[config.mk]
export PLATFORM = asap7
export DESIGN_NAME = mrsc_encoder_stream_flat
export DESIGN_NICKNAME = d
export VERILOG_FILES = /design/src/rtl/mrsc_encoder_stream_if.sv /design/src/rtl/mrsc_encoder_stream.sv /design/src/flat_wrapper.sv
export SDC_FILE = /design/constraint.sdc
export NUM_CORES = 1
export LEC_CHECK = 0
export BUFFER_PORTS_ARGS = -buffer_cell BUFx4_ASAP7_75t_R
export CAP_MARGIN = 20
export CORE_UTILIZATION = 41
export CORNER = TC
export DETAILED_ROUTE_END_ITERATION = 10
export MAX_ROUTING_LAYER = M5
export SLEW_MARGIN = 0
export SYNTH_ARGS = -nofsm -noshare
export SYNTH_HDL_FRONTEND = slang
export SYNTH_SLANG_ARGS = --single-unit
[constraint.sdc]
# times in ps, capacitances in fF
create_clock -name clk -period 360 [get_ports clk]
set_clock_uncertainty 20 [all_clocks]
set_input_delay 72 -clock clk [delete_from_list [all_inputs] [get_ports clk]]
set_output_delay 72 -clock clk [all_outputs]
set_load 2 [all_outputs]
[src/rtl/mrsc_encoder_stream_if.sv]
// ---------------------------------------------------------------------------
// mrsc_encoder_stream_if
//   Handshake bundle for the streaming MRSC encoder.
//   Input side : in_valid / in_ready / in_data (16-bit data word)
//   Output side: out_valid / out_ready / out_codeword (32-bit codeword)
//   modport master : the environment around the encoder
//                    (it drives the input word and the output-side ready).
//   modport slave  : the encoder itself.
// ---------------------------------------------------------------------------
interface mrsc_encoder_stream_if;
  logic        in_valid;
  logic        in_ready;
  logic [15:0] in_data;
  logic        out_valid;
  logic        out_ready;
  logic [31:0] out_codeword;

  modport master (
    output in_valid, in_data, out_ready,
    input  in_ready, out_valid, out_codeword
  );

  modport slave (
    input  in_valid, in_data, out_ready,
    output in_ready, out_valid, out_codeword
  );
endinterface

[src/rtl/mrsc_encoder_stream.sv]
// ---------------------------------------------------------------------------
// mrsc_encoder_stream
//   Streaming MRSC (Matrix Region Selection Code) encoder. Each accepted
//   16-bit word is encoded combinationally into the 32-bit codeword layout
//   that mrsc_decoder consumes, then buffered in a 2-entry skid FIFO so that
//   in_ready depends only on registered state.
//
//   Ports
//     clk          single clock, rising edge
//     rst          synchronous, active-high reset
//     flush        synchronous FIFO clear (enc_count is kept)
//     bus          mrsc_encoder_stream_if.slave: in_valid/in_ready/in_data,
//                  out_valid/out_ready/out_codeword
//     enc_count    saturating count of output handshakes (CNT_W bits)
//     inject_mask  XOR mask for one-shot fault injection
//     inject_arm   arms one-shot fault injection
//
//   Build option
//     MRSC_FAULT_INJECT_EN : when defined, a pulse on inject_arm latches
//     inject_mask and the next word written into the FIFO is stored XORed
//     with it. When undefined, inject_mask/inject_arm are ignored.
//
//   Codeword layout
//     [31:16] data, [15:12] {DI1,DI3,DI2,DI4}, [11:8] {P1,P3,P2,P4},
//     [7:0] {XA13,XA24,XB13,XB24,XC13,XC24,XD13,XD24}
// ---------------------------------------------------------------------------
module mrsc_encoder_stream #(
  parameter int CNT_W = 16
) (
  input  logic                 clk,
  input  logic                 rst,
  input  logic                 flush,
  mrsc_encoder_stream_if.slave bus,
  output logic [CNT_W-1:0]     enc_count,
  input  logic [31:0]          inject_mask,
  input  logic                 inject_arm
);

  localparam logic [1:0] FIFO_EMPTY = 2'd0;
  localparam logic [1:0] FIFO_FULL  = 2'd2;
  localparam logic [CNT_W-1:0] CNT_ONE = {{(CNT_W-1){1'b0}}, 1'b1};
  localparam logic [CNT_W-1:0] CNT_MAX = {CNT_W{1'b1}};

  // Nibble n of the word is (A,B,C,D) = ([15:12],[11:8],[7:4],[3:0]);
  // inside a nibble X1 is the msb, so Xi sits at bit (4-i).
  function automatic logic [31:0] mrsc_encode(input logic [15:0] word);
    logic [3:0] a, b, c, d;
    logic       di1, di2, di3, di4;
    logic [3:0] par;
    a   = word[15:12];
    b   = word[11:8];
    c   = word[7:4];
    d   = word[3:0];
    // Diagonals pair adjacent columns of the 4x4 matrix with a swap on
    // every other row, which is what lets the decoder locate a 2-bit error.
    di1 = a[3] ^ b[2] ^ c[3] ^ d[2];
    di2 = a[2] ^ b[3] ^ c[2] ^ d[3];
    di3 = a[1] ^ b[0] ^ c[1] ^ d[0];
    di4 = a[0] ^ b[1] ^ c[0] ^ d[1];
    par = a ^ b ^ c ^ d;  // par[3]=P1 .. par[0]=P4
    mrsc_encode = {word,
                   di1, di3, di2, di4,
                   par[3], par[1], par[2], par[0],
                   a[3] ^ a[1], a[2] ^ a[0],
                   b[3] ^ b[1], b[2] ^ b[0],
                   c[3] ^ c[1], c[2] ^ c[0],
                   d[3] ^ d[1], d[2] ^ d[0]};
  endfunction

  logic [1:0]  count;
  logic        wr_ptr;
  logic        rd_ptr;
  logic [31:0] mem [2];
  logic        push;
  logic        pop;
  logic [31:0] enc_word;
  logic [31:0] stored_word;

  assign bus.in_ready     = (count != FIFO_FULL);
  assign bus.out_valid    = (count != FIFO_EMPTY);
  assign bus.out_codeword = mem[rd_ptr];

  // A push coinciding with flush is dropped; a pop in that cycle is still a
  // real handshake and is counted below.
  assign push     = bus.in_valid && bus.in_ready && !flush;
  assign pop      = bus.out_valid && bus.out_ready;
  assign enc_word = mrsc_encode(bus.in_data);

`ifdef MRSC_FAULT_INJECT_EN
  logic        armed;
  logic [31:0] mask_q;
  logic [31:0] eff_mask;

  // A fresh arm takes effect on a push in the same cycle.
  // NOTE: always_comb assigns a default first so no path leaves eff_mask
  // unassigned, which would otherwise infer a latch.
  always_comb begin
    eff_mask = '0;
    if (inject_arm)
      eff_mask = inject_mask;
    else if (armed)
      eff_mask = mask_q;
  end

  always_ff @(posedge clk) begin
    if (rst) begin
      armed  <= 1'b0;
      mask_q <= '0;
    end else if (flush || push) begin
      armed  <= 1'b0;
    end else if (inject_arm) begin
      armed  <= 1'b1;
      mask_q <= inject_mask;
    end
  end

  assign stored_word = enc_word ^ eff_mask;
`else
  logic unused_inject;
  assign unused_inject = ^{inject_mask, inject_arm};
  assign stored_word   = enc_word;
`endif

  // NOTE: sequential state uses non-blocking assignments so every flop
  // samples pre-edge values regardless of statement order.
  always_ff @(posedge clk) begin
    if (rst) begin
      count  <= FIFO_EMPTY;
      wr_ptr <= 1'b0;
      rd_ptr <= 1'b0;
      // NOTE: the two storage entries are reset because out_codeword is read
      // straight from them and must be zero out of reset.
      mem[0] <= '0;
      mem[1] <= '0;
    end else if (flush) begin
      count  <= FIFO_EMPTY;
      wr_ptr <= 1'b0;
      rd_ptr <= 1'b0;
    end else begin
      if (push) begin
        mem[wr_ptr] <= stored_word;
        wr_ptr      <= ~wr_ptr;
      end
      if (pop)
        rd_ptr <= ~rd_ptr;
      count <= count + {1'b0, push} - {1'b0, pop};
    end
  end

  always_ff @(posedge clk) begin
    if (rst)
      enc_count <= '0;
    else if (pop && (enc_count != CNT_MAX))
      enc_count <= enc_count + CNT_ONE;
  end

endmodule

[src/flat_wrapper.sv]
// flat-port wrapper written by rule: the top's interface ports become plain ports
module mrsc_encoder_stream_flat 
#(
  parameter int CNT_W = 16
)
  (clk, rst, flush, enc_count, inject_mask, inject_arm, bus_in_valid, bus_in_data, bus_out_ready, bus_in_ready, bus_out_valid, bus_out_codeword);
  mrsc_encoder_stream_if bus_i ();
  input  logic clk;
  input  logic rst;
  input  logic flush;
  output logic [CNT_W-1:0] enc_count;
  input  logic [31:0] inject_mask;
  input  logic inject_arm;
  input wire logic [$bits(bus_i.in_valid)-1:0] bus_in_valid;
  input wire logic [$bits(bus_i.in_data)-1:0] bus_in_data;
  input wire logic [$bits(bus_i.out_ready)-1:0] bus_out_ready;
  output wire logic [$bits(bus_i.in_ready)-1:0] bus_in_ready;
  output wire logic [$bits(bus_i.out_valid)-1:0] bus_out_valid;
  output wire logic [$bits(bus_i.out_codeword)-1:0] bus_out_codeword;
  assign bus_i.in_valid = bus_in_valid;
  assign bus_i.in_data = bus_in_data;
  assign bus_i.out_ready = bus_out_ready;
  assign bus_in_ready = bus_i.in_ready;
  assign bus_out_valid = bus_i.out_valid;
  assign bus_out_codeword = bus_i.out_codeword;
  mrsc_encoder_stream #(.CNT_W(CNT_W)) u_core (.clk(clk), .rst(rst), .flush(flush), .bus(bus_i), .enc_count(enc_count), .inject_mask(inject_mask), .inject_arm(inject_arm));
endmodule
[asap7_excerpts/config.mk]
# Some lines of asap7/config.mk
# A value set with ?= is a default, which the design's own settings replace.
export DONT_USE_CELLS          = *x1p*_ASAP7* *xp*_ASAP7*
export DONT_USE_CELLS          += SDF* ICG*
export MIN_ROUTING_LAYER       ?= M2
export MIN_CLK_ROUTING_LAYER   ?= M4
export MAX_ROUTING_LAYER       ?= M7
[asap7_excerpts/tech.lef]
# Some lines of asap7/lef/asap7_tech_1x_201209.lef
LAYER M1
  TYPE ROUTING ;
  DIRECTION VERTICAL ;
  PITCH 0.036 ;
  WIDTH 0.018 ;
END M1
LAYER M2
  TYPE ROUTING ;
  DIRECTION HORIZONTAL ;
  WIDTH 0.018 ;
  PITCH 0.045 0.036 ;
END M2
LAYER M3
  TYPE ROUTING ;
  DIRECTION VERTICAL ;
  PITCH 0.036 ;
  WIDTH 0.018 ;
END M3
LAYER M4
  TYPE ROUTING ;
  DIRECTION HORIZONTAL ;
  PITCH 0.048 ;
  WIDTH 0.024 ;
END M4
LAYER M5
  TYPE ROUTING ;
  DIRECTION VERTICAL ;
  PITCH 0.048 ;
  WIDTH 0.024 ;
END M5
LAYER M6
  TYPE ROUTING ;
  DIRECTION HORIZONTAL ;
  PITCH 0.064 ;
  WIDTH 0.032 ;
END M6
LAYER M7
  TYPE ROUTING ;
  DIRECTION VERTICAL ;
  PITCH 0.064 ;
  WIDTH 0.032 ;
  TYPE ROUTING ;
  DIRECTION VERTICAL ;
END M7
# Some lines of asap7/lef/asap7sc7p5t_28_R_1x_220121a.lef
SITE asap7sc7p5t
  CLASS CORE ;
  SIZE 0.054 BY 0.270 ;
END asap7sc7p5t
[asap7_excerpts/setRC.tcl]
# Some lines of asap7/setRC.tcl
# kohm/um and fF/um, for estimates until the routed wires are extracted.
set_layer_rc -layer M2 -resistance 4.62311E-02 -capacitance 1.84542E-01
set_layer_rc -layer M3 -resistance 3.63251E-02 -capacitance 1.53955E-01
set_layer_rc -layer M4 -resistance 2.03083E-02 -capacitance 1.89434E-01
set_layer_rc -layer M5 -resistance 1.93005E-02 -capacitance 1.71593E-01
set_layer_rc -layer M6 -resistance 1.18619E-02 -capacitance 1.76146E-01
set_layer_rc -layer M7 -resistance 1.25311E-02 -capacitance 1.47030E-01
set_wire_rc -signal -resistance 3.23151E-02 -capacitance 1.73323E-01
set_wire_rc -clock -resistance 5.13971E-02 -capacitance 1.44549E-01
[asap7_excerpts/cells.lib]
/* An excerpt, not the whole library; the values are those that the flow read. It holds, for a
   selection of cell families, the type with the most total area after synthesis (run 1). Some cells
   of the worst setup path after layout (run 1) are included. Delay tables are given for some arcs
   of that path. Where several tables fit an arc's edges, the slowest sets its delay; tables that
   set no delay on this path are left out. All files have the units and conditions of the first.
   Other cells, attributes and tables are omitted. */
/* asap7/lib/NLDM/asap7sc7p5t_INVBUF_RVT_TT_nldm_220122.lib.gz */
library (asap7sc7p5t_INVBUF_RVT_TT_nldm_211120) {
  delay_model : table_lookup;
  capacitive_load_unit (1,ff);
  leakage_power_unit : "1pW";
  time_unit : "1ps";
  voltage_unit : "1V";
  input_threshold_pct_fall : 50;
  input_threshold_pct_rise : 50;
  nom_temperature : 25;
  nom_voltage : 0.7;
  output_threshold_pct_fall : 50;
  output_threshold_pct_rise : 50;
  slew_lower_threshold_pct_fall : 10;
  slew_lower_threshold_pct_rise : 10;
  slew_upper_threshold_pct_fall : 90;
  slew_upper_threshold_pct_rise : 90;
  operating_conditions (PVT_0P7V_25C) {
    process : 1;
    temperature : 25;
    voltage : 0.7;
  }
  lu_table_template (delay_template_7x7_x1) {
    variable_1 : input_net_transition;
    variable_2 : total_output_net_capacitance;
  }
  cell (BUFx12f_ASAP7_75t_R) {
    area : 0.26244;
    pin (Y) {
      direction : output;
      function : "A";
      max_capacitance : 368.64;
      timing () {
        related_pin : "A";
        timing_sense : positive_unate;
        timing_type : combinational;
        cell_fall (delay_template_7x7_x1) {
          index_1 ("5, 10, 20, 40, 80, 160, 320");
          index_2 ("5.76, 11.52, 23.04, 46.08, 92.16, 184.32, 368.64");
          values ( \
            "16.2531, 18.6136, 22.5512, 29.5339, 42.7988, 68.9533, 121.104", \
            "18.1214, 20.4883, 24.4453, 31.4325, 44.7167, 70.8636, 122.995", \
            "21.6225, 23.9807, 27.9103, 34.9016, 48.1752, 74.3416, 126.496", \
            "27.5888, 30.0249, 34.0631, 41.1239, 54.4568, 80.5981, 132.747", \
            "35.7581, 38.3931, 42.6129, 49.87, 63.2443, 89.4197, 141.538", \
            "46.9161, 49.8208, 54.4359, 61.9201, 75.4442, 101.596, 153.748", \
            "62.2664, 65.6266, 70.7808, 78.7848, 92.6449, 118.666, 170.649" \
          );
        }
      }
    }
    pin (A) {
      direction : input;
      capacitance : 2.34288;
    }
  }
  cell (INVx1_ASAP7_75t_R) {
    area : 0.04374;
    leakage_power () {
      value : 51.1588;
    }
    pin (Y) {
      direction : output;
      function : "!A";
      max_capacitance : 46.08;
    }
    pin (A) {
      direction : input;
      capacitance : 0.619928;
    }
  }
}
/* asap7/lib/NLDM/asap7sc7p5t_OA_RVT_TT_nldm_211120.lib.gz */
library (asap7sc7p5t_OA_RVT_TT_nldm_211120) {
  lu_table_template (delay_template_7x7_x1) {
    variable_1 : input_net_transition;
    variable_2 : total_output_net_capacitance;
  }
  cell (OA21x2_ASAP7_75t_R) {
    area : 0.10206;
    leakage_power () {
      value : 177.822;
    }
    pin (Y) {
      direction : output;
      function : "(A1 * B) + (A2 * B)";
      max_capacitance : 92.16;
      timing () {
        related_pin : "B";
        timing_sense : positive_unate;
        timing_type : combinational;
        when : "(A1 * !A2)";
        cell_rise (delay_template_7x7_x1) {
          index_1 ("5, 10, 20, 40, 80, 160, 320");
          index_2 ("1.44, 2.88, 5.76, 11.52, 23.04, 46.08, 92.16");
          values ( \
            "21.7928, 25.4705, 31.8497, 43.6419, 66.6094, 112.272, 203.448", \
            "22.9436, 26.6196, 33.0126, 44.8115, 67.7867, 113.45, 204.626", \
            "25.2324, 28.9025, 35.2839, 47.0827, 70.0692, 115.737, 206.917", \
            "29.2952, 33.0099, 39.4472, 51.2875, 74.2873, 119.955, 211.137", \
            "35.3927, 39.2085, 45.718, 57.6294, 80.7269, 126.425, 217.599", \
            "43.9124, 47.909, 54.5765, 66.5786, 89.7647, 135.739, 226.766", \
            "55.1543, 59.5648, 66.5564, 78.8002, 101.9, 147.681, 239.123" \
          );
        }
      }
    }
    pin (A1) {
      direction : input;
      capacitance : 0.554684;
    }
    pin (A2) {
      direction : input;
      capacitance : 0.584891;
    }
    pin (B) {
      direction : input;
      capacitance : 0.572654;
    }
  }
}
/* asap7/lib/NLDM/asap7sc7p5t_SEQ_RVT_TT_nldm_220123.lib */
library (asap7sc7p5t_SEQ_RVT_TT_nldm_220123) {
  lu_table_template (delay_template_7x7) {
    variable_1 : input_net_transition;
    variable_2 : total_output_net_capacitance;
  }
  cell (DFFHQNx1_ASAP7_75t_R) {
    area : 0.2916;
    leakage_power () {
      value : 229.737;
    }
    pin (QN) {
      direction : output;
      function : "IQN";
      max_capacitance : 46.08;
    }
    pin (CLK) {
      direction : input;
      capacitance : 0.474736;
    }
    pin (D) {
      direction : input;
      capacitance : 0.558822;
    }
    ff (IQN,IQNN) {
      clocked_on : "CLK";
      next_state : "!D";
    }
  }
  cell (DFFHQNx2_ASAP7_75t_R) {
    area : 0.30618;
    pin (QN) {
      direction : output;
      function : "IQN";
      max_capacitance : 92.16;
      timing () {
        related_pin : "CLK";
        timing_sense : non_unate;
        timing_type : rising_edge;
        cell_fall (delay_template_7x7) {
          index_1 ("5, 10, 20, 40, 80, 160, 320");
          index_2 ("1.44, 2.88, 5.76, 11.52, 23.04, 46.08, 92.16");
          values ( \
            "56.9558, 62.9899, 72.3888, 86.116, 108.148, 147.468, 223.07", \
            "58.7106, 64.7409, 74.138, 87.8668, 109.908, 149.25, 224.819", \
            "62.0202, 68.0518, 77.445, 91.1746, 113.219, 152.559, 228.128", \
            "67.6857, 73.7106, 83.1076, 96.8401, 118.874, 158.205, 233.794", \
            "75.4957, 81.5261, 90.9239, 104.661, 126.75, 166.058, 241.624", \
            "85.8979, 91.923, 101.313, 115.049, 137.086, 176.45, 252.002", \
            "99.8237, 105.834, 115.222, 128.96, 151.034, 190.395, 266.077" \
          );
        }
      }
    }
    pin (CLK) {
      direction : input;
      capacitance : 0.474859;
    }
    pin (D) {
      direction : input;
      capacitance : 0.559029;
    }
    ff (IQN,IQNN) {
      clocked_on : "CLK";
      next_state : "!D";
    }
  }
}
/* asap7/lib/NLDM/asap7sc7p5t_SIMPLE_RVT_TT_nldm_211120.lib.gz */
library (asap7sc7p5t_SIMPLE_RVT_TT_nldm_211120) {
  cell (XNOR2x2_ASAP7_75t_R) {
    area : 0.16038;
    leakage_power () {
      value : 236.537;
    }
    pin (Y) {
      direction : output;
      function : "(A * B) + (!A * !B)";
      max_capacitance : 92.16;
    }
    pin (A) {
      direction : input;
      capacitance : 0.972655;
    }
    pin (B) {
      direction : input;
      capacitance : 0.940348;
    }
  }
}
Word-level counts from Yosys, hierarchy flattened. Memory sizes are Yosys's and may differ from the RTL's. A register that Yosys moved wholly into a read port is not among the register bits. Cells that the tools add are included.

Add/subtract/negate cells: 3. Equal/unequal tests: 2. Reductions and logical operators: 8. Bitwise gates (word level): 25. Mux-type cells: 11.

Operator list (number): $mux 32 (1); $reduce_or 32->1 (1); $xor 1x1->1 (20); $add 16x1->16 const B (1); $ne 16x16->1 const B (1); $xor 4x4->4 (3); $mux 1 (10); $logic_and 1x1->1 (4); $add 2x1->2 (1); $ne 2x2->1 const B (1); $not 1->1 (2); $reduce_bool 2->1 (1); $reduce_or 2->1 (1); $sub 2x1->2 (1); $logic_not 1->1 (1).

Input bits: 54. Logic and storage cells: 54. Flip-flop bits (word level): 20. RAM bits: 64. Output and inout bits: 50. Memories kept: 1.

Memories: u_core.mem (depth 2, bits a word 32, read ports 1, clocked after memory_dff 1, wr ports 2, RTL line mrsc_encoder_stream.sv:73) `logic [31:0] mem [2];`.

Logic depth before layout (Yosys ltp). Gate-level depths: netlist (run 1).

Depth in word-level cells: 9. Depth in mapped cells: 7. Gate-level depth less buffers: 6.

Worst setup path before layout (run 1). Ideal clock, no wire load.

Path type: reg2reg. From: reg u_core.enc_count[1]. To: reg u_core.enc_count[15]. Data arrival time: 265.0 ps. Data required time: 318.9 ps. Path slack: 53.9 ps. Period minus slack after synthesis: 306.1 ps. Cell stages (with the launch flop): 6. Cells stage by stage: DFFHQNx1 OR4x1 OR5x1 OR4x2 OR3x1 AOI21x1.

Cells in the longest elaborated chain, start to end: 2.

RTL lines: from (decl) (RTL line mrsc_encoder_stream.sv:34) `output logic [CNT_W-1:0] enc_count,`; from (signal assigned) (RTL line mrsc_encoder_stream.sv:154) `enc_count <= enc_count + CNT_ONE;`; branches (longest 2 deep; another with $add 16x1->16).

Parallel ways; which one is timed is not known. A chain may end at the register's enable or synchronous reset.

Cells and area after synthesis (run 1), for the excerpt's cell types.
Instances and area: DFFHQNx1 (number 85, total area 24.786 µm²); XNOR2x2 (number 33, total area 5.293 µm²); INVx1 (number 90, total area 3.937 µm²); OA21x2 (number 36, total area 3.674 µm²); other types (21) (number 226, total area 22.337 µm²); total (number 470, total area 60.026 µm²).

Cell delays on the worst setup path of the routed design (run 1). Loads are pin plus wire capacitance. Wire resistance can move a delay away from a plain table lookup.

Path type: reg2out. Launch clock arrival: 64.8 ps.

Arc by arc: DFFHQNx2 (timing arc CLK -> QN, edges rise -> fall, wire delay to the input 0.0 ps, input slew 28.2 ps, load capacitance 2.37 fF, arc delay 68.2 ps); BUFx12f (timing arc A -> Y, edges fall -> fall, wire delay to the input 0.1 ps, input slew 27.9 ps, load capacitance 59.92 fF, arc delay 35.2 ps); NAND2x2 (timing arc A -> Y, edges fall -> rise, wire delay to the input 11.3 ps, input slew 58.6 ps, load capacitance 0.66 fF, arc delay 22.1 ps); OA21x2 (timing arc B -> Y, edges rise -> rise, wire delay to the input 0.1 ps, input slew 21.3 ps, load capacitance 0.84 fF, arc delay 23.9 ps); BUFx4 (timing arc A -> Y, edges rise -> rise, wire delay to the input 0.1 ps, input slew 11.1 ps, load capacitance 2.19 fF, arc delay 24.8 ps).

Data arrival time: 250.9 ps. Data required time: 268.0 ps. Path slack: 17.1 ps.

==> metrics.md, run 1 <==
| Metric | Value |
|---|---|
| Setup Viol. Count Final | `0` |
| Multi-input logic area | `just under 30 µm²` |
| CTS Buf Count | `9` |
| Final Hold Fails | `0` |
| RSZ-0062 raised after global routing | `no` |
| Worst r2r src | `u_core.enc_count[1]$_SDFFE_PP0P_` |
| Routed WL per cell | `between 1.5 and 2 µm` |
| R2R setup slack | `~42 ps` |
| Syn Nets | `between 500 and 600` |
| Top post-synthesis cells by area | `DFFHQNx1 41%, XNOR2x2 8.8%, INVx1 6.6%` |
| Chip width | `between 10 and 15 µm` |
| Slew headroom | `0.669` |
| H-tree depth | `3` |
| Seq/Total Area, Yosys | `0.413` |
| Boundary pin count | `104` |
| Hold buffer count at cts | `0` |
| Final core occ | `0.497` |
| Hold Crit Start | `bus_in_data[10]` |
| Dpl ws | `a little over 40 ps` |
| Fmax | `between 2000 and 3000 MHz` |
| Worst-path clk slew | `around 28 ps` |
| Clk Tree Root Cell | `BUFx4` |
| Ant. Diodes | `0` |
| R2r worst-path depth | `5` |
| Largest net degree at the start of global routing | `65` |
| Core Region | `between 100 and 150 µm²` |
| Aggregate global routing overflow | `0` |
| Fin area | `a little over 70 µm²` |
| Cell variety after synth | `25` |
| Final slew viol count | `0` |
| Pwr dens | `8540 mW/mm²` |
| Pre-antenna DRT Iters | `3` |
| Most frequent cell after synthesis | `INVx1` |
| Post-synth top area share | `0.413` |
| CP required | `268 ps` |
| Global placer's final weighted congestion | `~0.55` |
| Tmin final | `about 340 ps` |
| Leak pwr | `0.0706 µW` |
| Slew @ Worst Pin | `around 110 ps` |
| First-pass GRT wire length | `roughly 1.8 mm` |
| Post-placement cell count | `607` |
| MaxCap Viol Count | `0` |
| Vias in the first global route | `around 3700` |
| Placed Area | `a little under 70 µm²` |
| Sinks on Clock Net | `85` |
| Iteration-0 DRC count of the detailed router | `67` |
| Detail Route Antenna Nets | `0` |
| R2r endpoint | `u_core.enc_count[15]$_SDFFE_PP0P_` |
| Critical Path Source Type | `flop` |
| Post-synth top cells | `90 x INVx1, 85 x DFFHQNx1, 39 x OR3x1` |
| DIE HEIGHT | `14.1 µm` |
| FP Rows | `44` |
| Share of cells above drive strength 1 | `0.346` |
| DP HPWL | `slightly below 800 µm` |
| Syn Area/Cell | `approximately 0.13 µm²` |
| Async S/R FF share, synth | `0` |
| Hold-critical path depth | `2` |
| TritonCTS clock tree | `done` |
| Max FO, Critical Path | `64` |
| Status | `finished, final reports clean` |
| Primary FF master, synth | `DFFHQNx1` |
| Final net count | `584` |
| HP Class | `in -> reg` |
| Fin cells | `between 600 and 700` |
| Worst-skew pair later-pin latency | `about 65 ps` |
| Synth Register Bits | `between 80 and 90` |
| Mapped Cells | `470` |
| Synth-to-Final Area Change | `18.5%` |
| WP data arrival | `between 200 and 300 ps` |
| Area leader, netlist | `DFFHQNx1` |
| Max IR drop VDD | `~2.5 mV` |
| Filler Cell Count | `~730` |
| Synthesized area | `60.0 µm²` |
| Vias per cell | `around 6.4` |
| Post-route DRC violation count | `0` |
| Die ar. | `around 200 µm²` |
| Kind of critical path | `reg -> out` |
| Synth warn | `1` |
| Vias post-DR | `roughly 4000` |
| Overall Global Routing Usage | `0.0952` |
| Hold Path End | `u_core.mem[1][26]$_SDFFCE_PN0P_` |
| Setup WS post-layout | `17.1 ps` |
| Input/output buffers | `70` |
| Clock buffer depth | `2` |
| Fin crit share | `0.952` |
| Critical Path Sink Type | `output pin` |
| Flip-flop and latch area | `about 25 µm²` |
| Post-Route WL | `between 1 and 1.5 mm` |
| Post-Route Setup TNS | `0 ps` |
| Initial Util | `0.420` |
[critical path, cell delays in order (launching register included)]
cell and delay (ps):
DFFHQNx2 68, BUFx12f 35, NAND2x2 22, OA21x2 24, BUFx4 25
[metal layers]
layer	part of all wire	vias to the layer above	GRT usage	wire, µm
M4	0.056	51	0.0196	64
M2	0.43	2141	0.172	487
M6	0	0	-	0
M3	0.47	150	0.137	532
M1	-	1643	-	-
M7	0	-	-	0
M5	0.045	0	0.0296	51
[flip-flops by register name, summed over array words and instances (netlist names), named ones only]
name and cells:
u_core.mem 64, u_core.enc_count 16, u_core.count 2, u_core.rd_ptr 1, u_core.wr_ptr 1
[power by group]
group | switching [µW] | internal, µW | leakage, µW | total (µW)
clock | 104 | 118 | 0.00324 | 222
combinational | 40.9 | 47.3 | 0.0486 | 88.2
sequential | 6.60 | 290 | 0.0188 | 297
total | 152 | 455 | 0.0706 | 607
[cells by family (layout without fill, tap and decap cells)]
family / Yosys count / after routing / synth area share
AOI/OAI and AO/OA: 116 / 116 / 0.220
and+or+nand+nor: 119 / 119 / 0.178
DFF: 85 / 85 / 0.413
buffers and inverters: 116 / 181 / 0.0976
xor gates and xnor gates: 34 / 34 / 0.0911
[worst max path at each step]
stage,depth (start not counted),endpoint,startpoint
5_1_grt,4,bus_out_codeword[2],flop
2_1_floorplan,5,u_core.enc_count[15]$_SDFFE_PP0P_,u_core.enc_count[1]$_SDFFE_PP0P_
4_1_cts,4,bus_out_codeword[2],flop
3_5_place_dp,6,u_core.enc_count[15]$_SDFFE_PP0P_,bus_out_ready
3_3_place_gp,6,u_core.enc_count[15]$_SDFFE_PP0P_,bus_out_ready
6_report,4,bus_out_codeword[2],flop
[stage by stage]
stage | total power, µW | hold WS [ps]
4_1_cts | 611 | 14.0
3_3_place_gp | 397 | 32.8
6_report | 607 | 16.5
5_1_grt | 624 | 11.4
2_1_floorplan | 370 | 31.5
3_5_place_dp | 398 | 33.7
[layout by cell type (no fill, tap or decap), drive strengths merged, types with 4 or more instances in the layout]
cell type | Yosys | routed
NAND2 | 35 | 35
OAI22 | 16 | 16
AO22 | 16 | 16
DFFHQN | 85 | 85
AND2 | 14 | 14
OR2 | 4 | 4
BUF | 26 | 87
OAI21 | 20 | 20
OR3 | 39 | 39
INV | 90 | 93
AO21 | 21 | 21
OA21 | 36 | 36
XNOR2 | 34 | 34
OR4 | 8 | 8
AND3 | 6 | 6
NOR2 | 7 | 7
[cell type report]
class	instances	share of cell area
flip-flops and latches	85	0.349
clock buffers	12	0.0281
clock inverters	4	0.00800
repair buffers	75	0.110
multi-input cells	269	0.414
well taps	88	0.0361
inverters	90	0.0554
[timing repair]
item / in CTS / in global routing
hold endpoints to repair: 0 / 0
endpoints found under the setup margin: 1 / 25
setup buffers: 0 / 0
resized for setup: 1 / 3
No activity file was read; power rests on OpenSTA's default activity.
==> run 2, diff against run 1 <==
--- a/config.mk
+++ b/config.mk
@@ -11,6 +11,7 @@
 export CORNER = TC
 export DETAILED_ROUTE_END_ITERATION = 10
 export MAX_ROUTING_LAYER = M5
+export RECOVER_POWER = 25
 export SLEW_MARGIN = 0
 export SYNTH_ARGS = -nofsm -noshare
 export SYNTH_HDL_FRONTEND = slang
==> run 2 against run 1 <==
Critical path depth did not move. Flip-flop and latch count did not move. Register-to-register slack got worse by 5 ps. Utilization fell by 0.051 points. Global-route usage did not move. Via count rose by 0.10%. Final cell count did not move. Clock-buffer cell count did not move. Critical endpoint unchanged. Non-clock buffer count did not move. Sequential share of layout area barely moved. Combinational power barely moved.
==> metrics.md, run 2 (synthesized netlist as in run 1, its figures left out) <==
| Metric | Value |
|---|---|
| Max IR drop VDD | `2.45 mV (about the same)` |
| Critical Path Source Type | `flop` |
| Largest register by flop count | `u_core.mem` |
| Initial Util | `0.420 (unchanged)` |
| M2 usage | `0.172 (unchanged)` |
| Fin crit share | `0.952 (unchanged)` |
| Worst-skew pair later-pin latency | `65 ps (about the same)` |
| MaxCap Viol Count | `0 (unchanged)` |
| Boundary pin count | `104 (unchanged)` |
| Die ar. | `199 µm² (unchanged)` |
| WP data arrival | `251 ps (about the same)` |
| Iteration-0 DRC count of the detailed router | `63 (-6.0%)` |
| Final net count | `584 (unchanged)` |
| Comb power frac | `0.145 (about the same)` |
| Max FO, Critical Path | `64 (unchanged)` |
| Global placer's final weighted congestion | `0.553 (unchanged)` |
| Hold buffer count at cts | `0 (unchanged)` |
| R2r endpoint | `u_core.mem[1][30]$_SDFFCE_PN0P_` |
| Aggregate global routing overflow | `0 (unchanged)` |
| Slowest cell delay on critical path | `68 ps (about the same)` |
| Slowest CP cell | `DFFHQNx2` |
| Vias in the first global route | `3717 (unchanged)` |
| Hold Path End | `u_core.mem[1][26]$_SDFFCE_PN0P_` |
| HP Class | `in -> reg` |
| Critical Path, Cell by Cell | `BUFx12f -> NAND2x2 -> OA21x2 -> BUFx4` |
| Overall Global Routing Usage | `0.0952 (unchanged)` |
| Critical Path Sink Type | `output pin` |
| Share of cells above drive strength 1 | `0.346 (unchanged)` |
| Sw power | `152 µW (about the same)` |
| Crit-path leading delay family | `flip-flops` |
| Input/output buffers | `70 (unchanged)` |
| Vias post-DR | `3989 (+0.10%)` |
| Post-Route Setup TNS | `0 ps (unchanged)` |
| Worst r2r src | `u_core.wr_ptr$_SDFFE_PP0P_` |
| Most common cell after layout, fill and taps aside | `INVx1` |
| P_int | `455 µW (about the same)` |
| Fmax | `2920 MHz (unchanged)` |
| TritonCTS clock tree | `done` |
| Slew headroom | `0.434 (-0.235)` |
| Largest regs | `u_core.mem x64, u_core.enc_count x16, u_core.count x2` |
| Chip width | `14.1 µm (unchanged)` |
| Flop pwr share | `0.489 (about the same)` |
| Tmin final | `343 ps (unchanged)` |
| FP Rows | `44 (unchanged)` |
| Post-CTS setup buffer count | `0 (unchanged)` |
| M4 Usage GRT | `0.0196 (unchanged)` |
| Grt M3 use | `0.137 (unchanged)` |
| Hold-critical path depth | `2 (unchanged)` |
| First-pass GRT wire length | `1.81 mm (unchanged)` |
| Most crowded layer after global routing | `M2` |
| Synth-to-Final Area Change | `18.4%` |
| Vias per cell | `6.40 (+0.10%)` |
| CTS Buf Count | `9 (unchanged)` |
| WL M3 | `532 µm (unchanged)` |
| DIE HEIGHT | `14.1 µm (unchanged)` |
| Clk Tree Root Cell | `BUFx4` |
| H-tree depth | `3 (unchanged)` |
| Fin cells | `623 (unchanged)` |
| Post-placement cell count | `607 (unchanged)` |
| WP buf/inv | `2 (unchanged)` |
| Slew @ Worst Pin | `181 ps (+75.1 ps)` |
| Net Sw Frac | `0.250 (about the same)` |
| Worst-path clk slew | `28 ps (about the same)` |
| CP required | `268 ps (about the same)` |
| Pre-antenna DRT Iters | `3 (unchanged)` |
| Leak pwr | `0.0704 µW (-0.37%)` |
| R2R setup slack | `37 ps (-5 ps)` |
| Setup Viol. Count Final | `0 (unchanged)` |
| Post-route DRC violation count | `0 (unchanged)` |
| Ant. Diodes | `0 (unchanged)` |
| Final Hold Fails | `0 (unchanged)` |
| Post-Route WL | `1.14 mm (about the same)` |
| Max reg flops | `64 (unchanged)` |
| Detail Route Antenna Nets | `0 (unchanged)` |
| Status | `finished, final reports clean` |
| Kind of critical path | `reg -> out` |
| Clock buffer depth | `2 (unchanged)` |
| Final slew viol count | `0 (unchanged)` |
| Wl on M2 | `488 µm (+0.21%)` |
| Routed WL per cell | `1.82 µm (about the same)` |
| Pwr dens | `8550 mW/mm² (about the same)` |
| Core Region | `143 µm² (unchanged)` |
| Filler Cell Count | `728 (+0.14%)` |
| Sinks on Clock Net | `85 (unchanged)` |
| Largest net degree at the start of global routing | `65 (unchanged)` |
| R2r worst-path depth | `6 (+1)` |
| Hold Crit Start | `bus_in_data[10]` |
| DP HPWL | `782 µm (unchanged)` |
| Most frequent cells in the layout | `90 x INVx1, 84 x DFFHQNx1, 79 x BUFx4, 39 x OR3x1, 36 x OA21x2` |
| RSZ-0062 raised after global routing | `no` |
| Clock share of power | `0.366 (about the same)` |
| WL M4 | `64 µm (unchanged)` |
## run 2: per-stage QoR
| step | total power (µW) | util | cell area [µm²] | hold slack [ps] | setup WS (ps) |
|---|---|---|---|---|---|
| CTS | 611 | 0.496 | 71.0 | 14.0 | 1.57 |
| detailed placement | 398 | 0.478 | 68.4 | 33.7 | 40.8 |
| global route | 624 | 0.497 | 71.0 | 11.4 | 1.74 |
| finish | 607 | 0.497 | 71.0 | 16.5 | 17.1 |
| global placement | 397 | 0.478 | 68.4 | 32.8 | 42.2 |
| floorplan | 370 | - | 60.0 | 31.5 | 53.9 |
## run 2: layout make-up
cell class / instances / area [µm²] / share of cell area
Clock inverter: 4 / 0.569 / 0.00800
Inverter: 90 / 3.94 / 0.0554
Timing Repair Buffer: 75 / 7.74 / 0.109
Tap cell: 88 / 2.57 / 0.0361
Multi-Input combinational cell: 269 / 29.4 / 0.414
Sequential cell: 85 / 24.8 / 0.349
Clock buffer: 12 / 2.00 / 0.0281
## run 2: power by group through the flow
stage / Sequential [µW] / Combinational, µW / Clock (µW)
2_1_floorplan: 308 / 61.5 / 0
3_3_place_gp: 309 / 88.5 / 0
3_5_place_dp: 309 / 88.9 / 0
4_1_cts: 297 / 89.2 / 225
5_1_grt: 297 / 92.8 / 234
6_report: 297 / 88.1 / 222
## run 2: how the worst max path moves through the flow
stage                                         to  slack (ps)  depth (start not counted)
2_1_floorplan  u_core.enc_count[15]$_SDFFE_PP0P_          54                          5
3_5_place_dp   u_core.enc_count[15]$_SDFFE_PP0P_          41                          6
4_1_cts                      bus_out_codeword[2]           2                          4
5_1_grt                      bus_out_codeword[2]           2                          4
3_3_place_gp   u_core.enc_count[15]$_SDFFE_PP0P_          42                          6
6_report                     bus_out_codeword[2]          17                          4
## run 2: per-layer routing
layer  share of wire  vias to the layer above
M1                 -                     1643
M2              0.43                     2145
M3              0.47                      150
M4             0.056                       51
M5             0.045                        0
M6                 0                        0
M7                 0                        -
## run 2: what timing repair did
item                       CTS  global route
setup endpoints to repair    1            25
gates cloned                 0             0
resized for setup            1             3
